File: src/rtl/mipi_dphy_pkg.sv
// Shared types and constants for the D-PHY HS transmit path.
// Holds the FSM state type, the fixed sync byte and the counter-width rule.
package mipi_dphy_pkg;

   typedef enum logic [2:0] {
      IDLE,
      HSZERO,
      SYNC,
      DATA,
      TRAIL
   } hs_tx_state_t;

   localparam logic [7:0] SYNC_BYTE = 8'hB8;

   // The counter must reach the longest phase: one word, the sync byte, HS-0 or the trailer.
   function automatic int hs_cnt_w(input int dw2, input int hz, input int tr);
      int m;
      m = 4;
      if (dw2 > m) m = dw2;
      if (hz > m)  m = hz;
      if (tr > m)  m = tr;
      return $clog2(m);
   endfunction

endpackage

File: src/rtl/hs_lane_shifter.sv
// One lane: loads a word or the sync byte and emits 2 bits/cycle, LSB first, on registered outputs.
// Bits appear the cycle after a load; it never stalls, and the trailer drives the inverse of the last bit.
module hs_lane_shifter
   import mipi_dphy_pkg::*;
#(
   parameter int DATA_W = 8
) (
   input  logic              TxDDRClk,
   input  logic              TxRst,
   input  logic              ld_sync,
   input  logic              ld_data,
   input  logic              shift,
   input  logic              trail,
   input  logic [DATA_W-1:0] data,
   output logic              ser_b1,
   output logic              ser_b2
);

   localparam int SW = (DATA_W > 8) ? DATA_W : 8;

   logic [SW-1:0] sh;
   logic          last_bit;

   always_ff @(posedge TxDDRClk) begin
      if (!TxRst) begin
         sh       <= '0;
         last_bit <= 1'b0;
         ser_b1   <= 1'b0;
         ser_b2   <= 1'b0;
      end else if (ld_data) begin
         sh       <= SW'(data) >> 2;
         ser_b1   <= data[0];
         ser_b2   <= data[1];
         last_bit <= data[1];
      end else if (ld_sync) begin
         sh       <= SW'(SYNC_BYTE) >> 2;
         ser_b1   <= SYNC_BYTE[0];
         ser_b2   <= SYNC_BYTE[1];
         last_bit <= SYNC_BYTE[1];
      end else if (shift) begin
         sh       <= sh >> 2;
         ser_b1   <= sh[0];
         ser_b2   <= sh[1];
         last_bit <= sh[1];
      end else if (trail) begin
         ser_b1   <= ~last_bit;
         ser_b2   <= ~last_bit;
      end else begin
         ser_b1   <= 1'b0;
         ser_b2   <= 1'b0;
      end
   end

endmodule

File: src/rtl/hs_ddr_serializer.sv
// Multi-lane HS burst serializer: HS-0, sync byte, words, trailer; 2 bits per lane per TxDDRClk cycle.
// Latency: SOT one cycle after request; ready only at word boundaries, and no transfer there ends the burst.
module hs_ddr_serializer
   import mipi_dphy_pkg::*;
#(
   parameter int LANES       = 1,
   parameter int DATA_W      = 8,
   parameter int HS_ZERO_CYC = 4,
   parameter int TRAIL_CYC   = 4
) (
   input  logic                    TxDDRClk,
   input  logic                    TxRst,
   input  logic                    TxRequestHS,
   input  logic [LANES*DATA_W-1:0] TxDataHS,
   input  logic                    TxValidHS,
   output logic                    TxReadyHS,
   output logic [LANES-1:0]        ser_b1,
   output logic [LANES-1:0]        ser_b2,
   output logic                    SOT,
   output logic                    busy
);

   localparam int W2 = DATA_W / 2;
   localparam int CW = hs_cnt_w(W2, HS_ZERO_CYC, TRAIL_CYC);

   localparam logic [CW-1:0] HZ_LAST = CW'(HS_ZERO_CYC - 1);
   localparam logic [CW-1:0] SY_LAST = CW'(3);
   localparam logic [CW-1:0] WD_LAST = CW'(W2 - 1);
   localparam logic [CW-1:0] TR_LAST = CW'(TRAIL_CYC - 1);

   hs_tx_state_t  state, state_nxt;
   logic [CW-1:0] cnt, cnt_nxt;
   logic          at_bnd, xfer, ld_sync, shift, trail;

   assign at_bnd    = (state == SYNC && cnt == SY_LAST) || (state == DATA && cnt == WD_LAST);
   assign TxReadyHS = at_bnd & TxRequestHS;
   assign xfer      = TxReadyHS & TxValidHS;
   assign busy      = (state != IDLE);
   assign ld_sync   = (state == HSZERO) && (cnt == HZ_LAST);
   assign shift     = (state == SYNC || state == DATA) && !at_bnd;
   assign trail     = (state_nxt == TRAIL);

   always_ff @(posedge TxDDRClk) begin
      if (!TxRst) begin
         state <= IDLE;
         cnt   <= '0;
         SOT   <= 1'b0;
      end else begin
         state <= state_nxt;
         cnt   <= cnt_nxt;
         SOT   <= (state_nxt != IDLE);
      end
   end

   always_comb begin
      state_nxt = state;
      cnt_nxt   = cnt + CW'(1);
      case (state)
         IDLE: begin
            cnt_nxt = '0;
            if (TxRequestHS) state_nxt = HSZERO;
         end
         HSZERO: begin
            if (cnt == HZ_LAST) begin
               state_nxt = SYNC;
               cnt_nxt   = '0;
            end
         end
         SYNC, DATA: begin
            // Each boundary either loads the next word or closes the burst.
            if (at_bnd) begin
               state_nxt = xfer ? DATA : TRAIL;
               cnt_nxt   = '0;
            end
         end
         TRAIL: begin
            if (cnt == TR_LAST) begin
               state_nxt = IDLE;
               cnt_nxt   = '0;
            end
         end
         default: begin
            state_nxt = IDLE;
            cnt_nxt   = '0;
         end
      endcase
   end

   for (genvar n = 0; n < LANES; n++) begin : g_lane
      hs_lane_shifter #(.DATA_W(DATA_W)) u_lane (
         .TxDDRClk (TxDDRClk),
         .TxRst    (TxRst),
         .ld_sync  (ld_sync),
         .ld_data  (xfer),
         .shift    (shift),
         .trail    (trail),
         .data     (TxDataHS[n*DATA_W +: DATA_W]),
         .ser_b1   (ser_b1[n]),
         .ser_b2   (ser_b2[n])
      );
   end

endmodule

File: config.mk
export PLATFORM = asap7
export DESIGN_NAME = hs_ddr_serializer
export DESIGN_NICKNAME = d
export VERILOG_FILES = /design/src/rtl/mipi_dphy_pkg.sv /design/src/rtl/hs_lane_shifter.sv /design/src/rtl/hs_ddr_serializer.sv
export SDC_FILE = /design/constraint.sdc
export NUM_CORES = 1
export LEC_CHECK = 0
export BUFFER_PORTS_ARGS = -buffer_cell BUFx2_ASAP7_75t_R
export CELL_PAD_IN_SITES_DETAIL_PLACEMENT = 1
export CELL_PAD_IN_SITES_GLOBAL_PLACEMENT = 1
export CORE_ASPECT_RATIO = 0.7
export CORE_MARGIN = 0.75
export CORE_UTILIZATION = 40
export CORNER = WC
export DETAILED_ROUTE_END_ITERATION = 8
export HOLD_SLACK_MARGIN = 2.0
export PLACE_DENSITY = 0.76
export REMOVE_ABC_BUFFERS = 1
export SLEW_MARGIN = 40
export SYNTH_ARGS = -nofsm -noshare
export SYNTH_HDL_FRONTEND = slang
export SYNTH_HIERARCHICAL = 1
export SYNTH_MINIMUM_KEEP_SIZE = 0
export SYNTH_SLANG_ARGS = --single-unit
File: constraint.sdc
# times in ps, capacitances in fF
create_clock -name TxDDRClk -period 1180 [get_ports TxDDRClk]
set_clock_uncertainty 15 [all_clocks]
set_input_delay 236 -clock TxDDRClk [delete_from_list [all_inputs] [get_ports TxDDRClk]]
set_output_delay 236 -clock TxDDRClk [all_outputs]
set_load 1 [all_outputs]
## After elaboration in Yosys (flattened, before gate mapping)

Cells that the tools add are included.

| operators by class | value |
|---|---|
| $add $sub $neg | 1 |
| $mul | 0 |
| div/mod/pow operators | 0 |
| order comparisons | 0 |
| equality and inequality tests | 6 |
| shifts and indexed selects | 0 |
| muxes and demuxes | 22 |
| bitwise logic cells | 3 |
| reduce and logical (&&, ||, !) cells | 13 |

Operators by type and width:

| kind | number |
|---|---|
| 6-bit 2-to-1 mux | 3 |
| 3-bit 2-to-1 mux | 5 |
| 3-bit case mux with 4 select lines | 1 |
| 1-bit 2-to-1 mux | 10 |
| 3-bit nonzero test | 3 |
| 3-bit by 2-bit equality test with 1-bit output, second input constant | 2 |
| 3-bit equality test, second input constant | 2 |
| 1-bit logical AND | 4 |
| 2-bit 2-to-1 mux | 2 |
| 2-bit case mux with 2 select lines | 1 |
| 2-bit OR reduction | 2 |
| 3-bit by 1-bit equality test with 1-bit output, second input constant | 1 |
| 3-bit logical NOT | 1 |
| 2-bit by 1-bit adder with 2-bit output, second input constant | 1 |
| 1-bit bitwise AND | 2 |
| 2-bit equality test, second input constant | 1 |
| 1-bit logical OR | 2 |
| 1-bit logical NOT | 1 |
| 1-bit NOT | 1 |

| storage, ports and cells | value |
|---|---|
| register bits | 15 |
| latch bits | 0 |
| memory bits (writable) | 0 |
| memory bits (read-only) | 0 |
| bits of input ports | 12 |
| output and inout bits | 5 |
| word-level logic and storage cells | 52 |
| memories | 0 |

## Depth between registers and ports, before layout

Gate-level depths: netlist of the first run.

| depth | value |
|---|---|
| word-level depth | 13 |
| gate-level depth with buffers | 8 |
| depth with buffers taken out | 6 |

## Hierarchy

Netlist of the first run, hierarchy kept.

Modules (own cells, without submodules):

| module | instances | cells each | area an instance (µm²) | seq. area each (µm²) |
|---|---|---|---|---|
| hs_lane_shifter | 1 | 50 | 6.546 | 2.624 |
| hs_ddr_serializer | 1 | 39 | 5.220 | 1.750 |

## Least setup slack after synthesis of the first run

Ideal clock, no wire load.

| timing | value |
|---|---|
| path kind | input port to output port |
| start point | input TxRequestHS |
| end point | output TxReadyHS |
| arrival time | 284.0 ps |
| required time | 929.0 ps |
| slack | 645.0 ps |
| stages on the path | 1 |
| buffers on the path | 0 |
| cell sequence | AND4x2 |

| on the way | value |
|---|---|
| longest elaborated chain between the ends | 1 |

RTL lines:

| item | RTL line | RTL |
|---|---|---|
| start: declaration | hs_ddr_serializer.sv:13 | `input logic TxRequestHS,` |
| 1-bit bitwise AND | hs_ddr_serializer.sv:36 | `assign TxReadyHS = at_bnd & TxRequestHS;` |
| end: declaration | hs_ddr_serializer.sv:16 | `output logic TxReadyHS,` |

Every way passes these cells.

## Worst setup path in the final report of the first run

Same ends and word-level chain as after synthesis.

==> metrics, run 1 <==
status=finished clean; Hold Slack=93.6 ps; Leak Pwr=about 190 nW; die area=~48 sq um; combinational share of power=9.1%; drt first-iter violations=29; worst slew pin tran=roughly 150 ps; DR DRC count=0; area leader, netlist=DFFHQNx1; worst-skew pair later-pin latency=65 ps; CP endpoint kind=primary output; WS Path Type=in2out; Avg WL per Cell=between 1 and 1.5 um; H-tree Lvls=1; peak supply drop=between 0.3 and 0.4 mV; starting density of the core=42.4%; Buffers on Ports=16; Antenna Nets Post-Route=0; Max Slew Vio Count=0; Layout Nets=between 100 and 150; post-synthesis instance area=approximately 12 sq um; Flop pwr share=between 50 and 60%; share of the synthesized area in the top cell type=37.2%; DPL Wire Length=between 100 and 150 um; Num CTS Buffers=3; GRT Residual Overflow=0; Post-Route Setup TNS=0 ps; sequential cell area=between 4 and 5 sq um; vias in the first global route=a little under 800; layout cell share with drive strength beyond 1=about half; hold_buf cts=0; FF+latch count, synth=15; Critical Path Source Type=input pin; Net Sw Frac=approximately a fifth; Filler cells=approximately 190; most common cell after layout, fill and taps aside=BUFx2; WP data required=about 930 ps; placed cell area=about 13 sq um; CTS root buf=BUFx2; CP Max Fanout=5; minimum clock period=602 ps; critical path arrival=about 350 ps; largest net degree at the start of global routing=16; post-CTS setup buffer count=0; num ports=17; power share of the clock group=between 30 and 40%; Clock transition at path regs=~41 ps; internal power=0.0180 mW; DR vias=approximately 790; Tot GR Track Use=5.27%; WL final=192 um; first-pass GRT wire length=318 um; pwr dens=between 1500 and 2000 mW/mm^2; die width=~8.0 um; final hold violations=0; Layout area overhead=16.4%; DR vias/cell=around 6; maxcap violations=0; YS warnings=33; Worst Hold Class=reg2reg; Core Rows=16; Netlist cell types=26; Tcrit/Tclk final=between 50% and 60%; register area share after synthesis=37.2%; CTS sink count=15; DR pass1 iterations=2; P_sw=around 0.0049 mW; core area=between 20 and 30 sq um; multi-input logic area=roughly 6.2 sq um; Slew Limit Headroom=53.3%; FMAX=between 1.5 and 2 GHz; die height=about 6 um; synthesized area per cell=0.132 sq um; gpl congestion=between 0.4 and 0.5; final antenna diode count=0; CTS tree=done; post-route cell area=between 10 and 15 sq um; main area contributors after synthesis=DFFHQNx1, OA21x2, AND3x1; Resize count post-CTS=0; Final setup viols=0; Max Root-Sink Buffers=2; most frequent cells in the layout=BUFx2, DFFHQNx1, OA21x2; Post-Synthesis Cells=approximately 90; RSZ-0062 raised after global routing=false
## synth_stat cells, drive strengths merged
cell type / count
OA21: 12
XOR2: 1
AND5: 1
AO22: 2
DFFHQN: 15
OR2: 3
NAND2: 6
OA31: 1
NOR2: 2
OAI21: 1
AO32: 3
AND3: 7
AOI21: 3
XNOR2: 1
BUF: 6
OA211: 3
INV: 12
OR3: 1
AND4: 5
AND2: 4
## critical path, cell delays in order
cell and delay (ps):
BUFx2 31, AND4x2 54, BUFx2 30
## cells by family (layout without fill, tap and decap cells)
logic type	Yosys count	in the layout	synth area share, %
AO/OA/AOI/OAI	25	25	24.4
XOR/XNOR	2	2	2.73
buffers and inverters	18	32	9.91
flip-flops	15	15	37.2
AND/OR/NAND/NOR	29	29	25.8
## stage by stage
step	setup WS [ps]	total power [mW]	std cells	utilization, %
global placement	581	0.0148	131	47.8
detailed placement	578	0.0149	131	47.8
global route	576	0.0237	135	49.3
floorplan	645	0.0139	83	-
finish	578	0.0231	135	49.3
CTS	578	0.0232	135	49.3
## area by class of cell
class	count	area share, %
multi-input cells	56	45.5
clock buffers	4	3.09
well taps	32	6.82
flip-flops and latches	15	31.9
repair buffers	16	8.52
inverters	12	4.15
## path summary, 6_finish.rpt
path,startpoint,endpoint,slack [ps],depth (start not counted)
min reg2reg,cnt[0],cnt[0],94,1
max reg2reg,cnt[0],g_lane[0].u_lane/ser_b2,769,5
min,cnt[0],cnt[0],94,1
max,TxRequestHS,TxReadyHS,578,3
## power by group through the flow
stage | combinational, mW | sequential (mW) | clock (mW)
floorplan | 0.00119 | 0.0127 | 0
global placement | 0.00210 | 0.0127 | 0
detailed placement | 0.00212 | 0.0127 | 0
CTS | 0.00212 | 0.0122 | 0.00879
global route | 0.00221 | 0.0123 | 0.00926
finish | 0.00211 | 0.0122 | 0.00873
## metal layers
layer / vias to the layer above / GRT usage, % / routed length, um
M1: 334 / - / -
M3: 26 / 9.69 / 81
M4: 13 / 3.43 / 14
M7: - / 0 / 0
M5: 0 / 1.45 / 6
M6: 0 / 0 / 0
M2: 419 / 11.2 / 89
## state kept, by name, summed over array words and instances, names as in the netlist
name and count:
g_lane.u_lane/ser_b2 1, g_lane.u_lane/sh 6, g_lane.u_lane/ser_b1 1, g_lane.u_lane/last_bit 1
cnt 2, state 3, SOT 1
Note: power is estimated with default switching activity, not from simulation.
==> run 2: changes to the inputs <==
clock period = 560 ps   (was 1180 ps; I/O delays follow)
==> run 2 against run 1 <==
Net effect:
- non-clock buffer count unchanged
- final cell count unchanged
- clock power up 53%
- flip-flop and latch count unchanged
- via count up 2.1%
- total power up 88%
- utilization down 0.47 points
- sequential power up 110%
- global-route usage up 0.20 points
- highest routed layer unchanged
==> metrics, run 2 (same netlist as run 1, synthesis figures left out) <==
status=finished clean; placed cell area=between 10 and 15 sq um; largest net degree at the start of global routing=16; CP endpoint kind=primary output; FMAX=2.30 GHz; Buffers on Ports=16; final hold violations=0; most common cell after layout, fill and taps aside=BUFx2; peak supply drop=slightly below 0.8 mV; die area=between 40 and 50 sq um; worst-skew pair later-pin latency=~63 ps; Tot GR Track Use=~5.5%; starting density of the core=roughly 42%; CTS root buf=BUFx2; Hold Slack=78.3 ps; Antenna Nets Post-Route=0; Critical Path Source Type=register; Avg WL per Cell=~1.5 um; die width=approximately 8.0 um; post-route cell area=around 14 sq um; post-CTS setup buffer count=0; Non-Filler Instances=approximately 140; num ports=17; most frequent cells in the layout=BUFx2, DFFHQNx1, OA21x2; pwr dens=3210 mW/mm^2; Layout area overhead=15.2%; Post-Route Setup TNS=0 ps; CTS sink count=15; worst slew pin tran=approximately 150 ps; Top reg by flops=g_lane.u_lane/sh; Core Rows=16; Max Root-Sink Buffers=2; Resize count post-CTS=0; H-tree Lvls=1; Setup WS pre-CTS=around 150 ps; Largest regs=g_lane.u_lane/sh (6), state (3), cnt (2); Largest register FFs=6; Max Slew Vio Count=0; drt first-iter violations=14; gpl congestion=between 0.5 and 0.6; maxcap violations=0; critical path arrival=around 300 ps; final antenna diode count=0; CTS tree=done; hold_buf cts=0; DR vias/cell=roughly 6; Final setup viols=0; CP Max Fanout=7; core area=roughly 28 sq um; DPL Wire Length=154 um; placed cell count=~130; Clock transition at path regs=~42 ps; minimum clock period=roughly 440 ps; vias in the first global route=794; Filler cells=between 150 and 200; Worst Hold Class=in2reg; Tcrit/Tclk final=just under 80%; WP data required=433 ps; layout cell share with drive strength beyond 1=a little over 50%; Leak Pwr=about 180 nW; Layout Nets=~120; DR pass1 iterations=3; RSZ-0062 raised after global routing=false; WL final=around 200 um; DR DRC count=0; Num CTS Buffers=3; die height=6.04 um; Slew Limit Headroom=53.7%; WS Path Type=reg2out; first-pass GRT wire length=between 300 and 400 um; GRT Residual Overflow=0; final worst slack=about 120 ps; DR vias=approximately 810
## run 2: cell count changes in the layout (fill, tap and decap cells not counted)
cell    previous run  this run
BUFx2             19        20
BUFx10             1         0
## run 2: metrics by stage
stage,util (%),power [mW]
floorplan,-,0.0291
global placement,47.8,0.0311
detailed placement,47.8,0.0311
CTS,48.8,0.0436
global route,48.8,0.0449
finish,48.8,0.0435
## run 2: layout make-up
cell class | count | area [sq um] | area share, %
multi-input combinational | 56 | 6.23 | 45.9
sequential | 15 | 4.37 | 32.3
timing repair buffer | 16 | 1.17 | 8.60
tap | 32 | 0.933 | 6.88
inverter | 12 | 0.569 | 4.19
clock buffer | 4 | 0.292 | 2.15
## run 2: worst paths after layout
| kind | slack [ps] | start | cells after the start | endpoint |
|---|---|---|---|---|
| setup / recovery | 124 | state[1] | 3 | TxReadyHS |
| hold / removal | 78 | TxDataHS[7] | 2 | g_lane[0].u_lane/sh[5] |
| setup reg to reg | 152 | cnt[0] | 5 | g_lane[0].u_lane/ser_b2 |
| hold reg to reg | 94 | cnt[0] | 1 | cnt[0] |
## run 2: critical path, stage by stage (launching register included)
cell and delay (ps):
DFFHQNx1 123, INVx2 38, AND4x2 55, BUFx2 30
## run 2: layer usage
metal / global-route usage (%) / up-vias / wire length [um]
M6: 0 / 0 / 0
M7: 0 / - / 0
M4: 2.76 / 10 / 13
M5: 1.64 / 0 / 6
M1: - / 334 / -
M3: 9.97 / 30 / 89
M2: 12.3 / 435 / 88
## run 2: power by group
part           switching (mW)  internal (mW)
registers            0.000470         0.0253
logic                 0.00168        0.00249
clock network         0.00777        0.00564
total                 0.00992         0.0334
==> run 3: changes to the inputs <==
CORE_UTILIZATION = 38   (was 40)
clock period = 369 ps   (was 560 ps; I/O delays follow)
==> run 3 against run 2 <==
Net effect:
- the flow now finishes with violations (negative setup slack)
- largest power group unchanged
- clock power grew 56%
- flip-flop and latch count unchanged
- sequential power rose by 50%
- critical path type unchanged
- critical path depth rose by 2
- first-iteration DRC count down 14%
==> metrics, run 3 (same netlist as run 1, synthesis figures left out) <==
peak supply drop=1.12 mV; hold path cells=2; Antenna Nets Post-Route=0; Top reg by flops=g_lane.u_lane/sh; Final setup viols=9; GRT Residual Overflow=0; pwr dens=4330 mW/mm^2; Core Rows=17; status=complete, but fails checks; Hold Slack=38.9 ps; placed cell count=about 150; Num CTS Buffers=3; core area=30.5 sq um; P_sw=0.0159 mW; Max Root-Sink Buffers=2; CTS root buf=BUFx2; Buf/Inv on CP=3; Net Sw Frac=a little under a quarter; M2 wire length=between 90 and 100 um; vias in the first global route=between 800 and 900; starting density of the core=38.6%; HP Start=TxDataHS[7]; Buffers on Ports=16; Setup WS pre-CTS=5.10 ps; CP endpoint kind=primary output; Tcrit/Tclk final=108%; gpl congestion=about 0.48; maxcap violations=0; DR vias=~900; die width=roughly 8.2 um; layout cell share with drive strength beyond 1=between 60% and 70%; combinational share of power=a little under an eighth; num ports=17; Slew Limit Headroom=between 70% and 80%; DPL Wire Length=around 170 um; DR vias/cell=approximately 5.7; final worst slack=-28.8 ps; CTS sink count=15; multi-input logic area=just over 6 sq um; Flop pwr share=between 50% and 60%; minimum clock period=a little under 400 ps; die area=between 50 and 60 sq um; FF-to-FF End=g_lane[0].u_lane/last_bit; drt first-iter violations=12; critical path arrival=about 310 ps; WL final=between 200 and 250 um; Layout area overhead=32.6%; worst-skew pair later-pin latency=around 65 ps; CP Max Fanout=2; DR WL M4=~15 um; Worst Reg-to-Reg Cells=7; Avg WL per Cell=approximately 1.4 um; largest delay contributor family on the critical path=buffers and inverters; WP data required=280 ps; sequential cell area=approximately 4.4 sq um; Crit path top cell by count=BUFx3; worst slew pin tran=approximately 80 ps; Filler cells=roughly 230; RR Startpoint=cnt[0]; WS Path Type=reg2out; M3 Wirelength=approximately 110 um; DR DRC count=0; Critical Path Source Type=register; Clock transition at path regs=between 40 and 50 ps; failing checks=negative setup slack; placed cell area=between 10 and 15 sq um; Critical Path Max Stage Delay=around 87 ps; DR pass1 iterations=2; power share of the clock group=between 30% and 40%; CP max stage cell=DFFHQNx1; first-pass GRT wire length=366 um; worst-path cell chain=BUFx3, NOR2x2, BUFx3, AND4x2, BUFx3; slack of the worst reg-to-reg path=-25 ps; FMAX=2.51 GHz; H-tree Lvls=1; Leak Pwr=243 nW; Non-Filler Instances=roughly 160; post-route cell area=15.6 sq um; Largest register FFs=6; Max Slew Vio Count=0; Largest regs=g_lane.u_lane/sh (6), state (3), cnt (2); final hold violations=0; Worst Hold End=g_lane[0].u_lane/sh[5]; final antenna diode count=0; most frequent cells in the layout=BUFx2, DFFHQNx1, OA21x2; internal power=approximately 0.051 mW; RSZ-0062 raised after global routing=true; die height=approximately 6.2 um; Worst Hold Class=in2reg; most common cell after layout, fill and taps aside=BUFx2; CTS tree=done; Layout Nets=138; largest net degree at the start of global routing=16; Tot GR Track Use=between 6 and 7%
run 3: changes by cell type in the layout (fill, tap and decap cells not counted):
cell	before	now
BUFx3	0	10
BUFx6f	0	3
INVx1	10	9
INVx2	1	2
BUFx2	20	29
run 3: final cells by class:
cell class	instances	area share [%]
multi-input cells	56	39.9
flip-flops and latches	15	28.0
repair buffers	38	20.1
well taps	34	6.36
inverters	12	3.74
clock buffers	4	1.87
run 3: worst max path at each step:
stage | from | depth (start not counted) | to
2_1_floorplan | cnt[0] | 5 | g_lane[0].u_lane/ser_b1
3_3_place_gp | cnt[1] | 7 | g_lane[0].u_lane/last_bit
3_5_place_dp | cnt[1] | 7 | g_lane[0].u_lane/last_bit
4_1_cts | cnt[1] | 5 | TxReadyHS
5_1_grt | cnt[1] | 5 | TxReadyHS
6_report | cnt[0] | 5 | TxReadyHS
run 3: through the flow:
step	power, mW	TNS, ps	util, %
6_report	0.0675	-164	51.2
2_1_floorplan	0.0441	-37.3	-
3_5_place_dp	0.0479	0	47.5
3_3_place_gp	0.0479	0	47.5
5_1_grt	0.0701	-300	51.2
4_1_cts	0.0681	-164	50.9
run 3: power groups by stage:
stage / sequential (mW) / combinational [mW] / clock, mW
floorplan: 0.0406 / 0.00354 / 0
global placement: 0.0403 / 0.00761 / 0
detailed placement: 0.0403 / 0.00764 / 0
CTS: 0.0387 / 0.00785 / 0.0216
global route: 0.0387 / 0.00834 / 0.0231
finish: 0.0387 / 0.00794 / 0.0209
run 3: layer usage:
layer | global-route usage [%] | vias to the layer above | part of all wire [%]
M1 | - | 378 | -
M2 | 12.0 | 473 | 41
M3 | 12.7 | 35 | 47
M4 | 2.89 | 13 | 6.6
M5 | 2.16 | 0 | 4.0
M6 | 0 | 0 | 0
M7 | 0 | - | 0
run 3: what timing repair did:
item | in CTS | in global routing
endpoints found under the setup margin | 2 | 11
hold buffers | 0 | 0
endpoints found under the hold margin | 0 | 0
setup buffers | 9 | 0
resized for setup | 6 | 2
pin swaps | 2 | 3
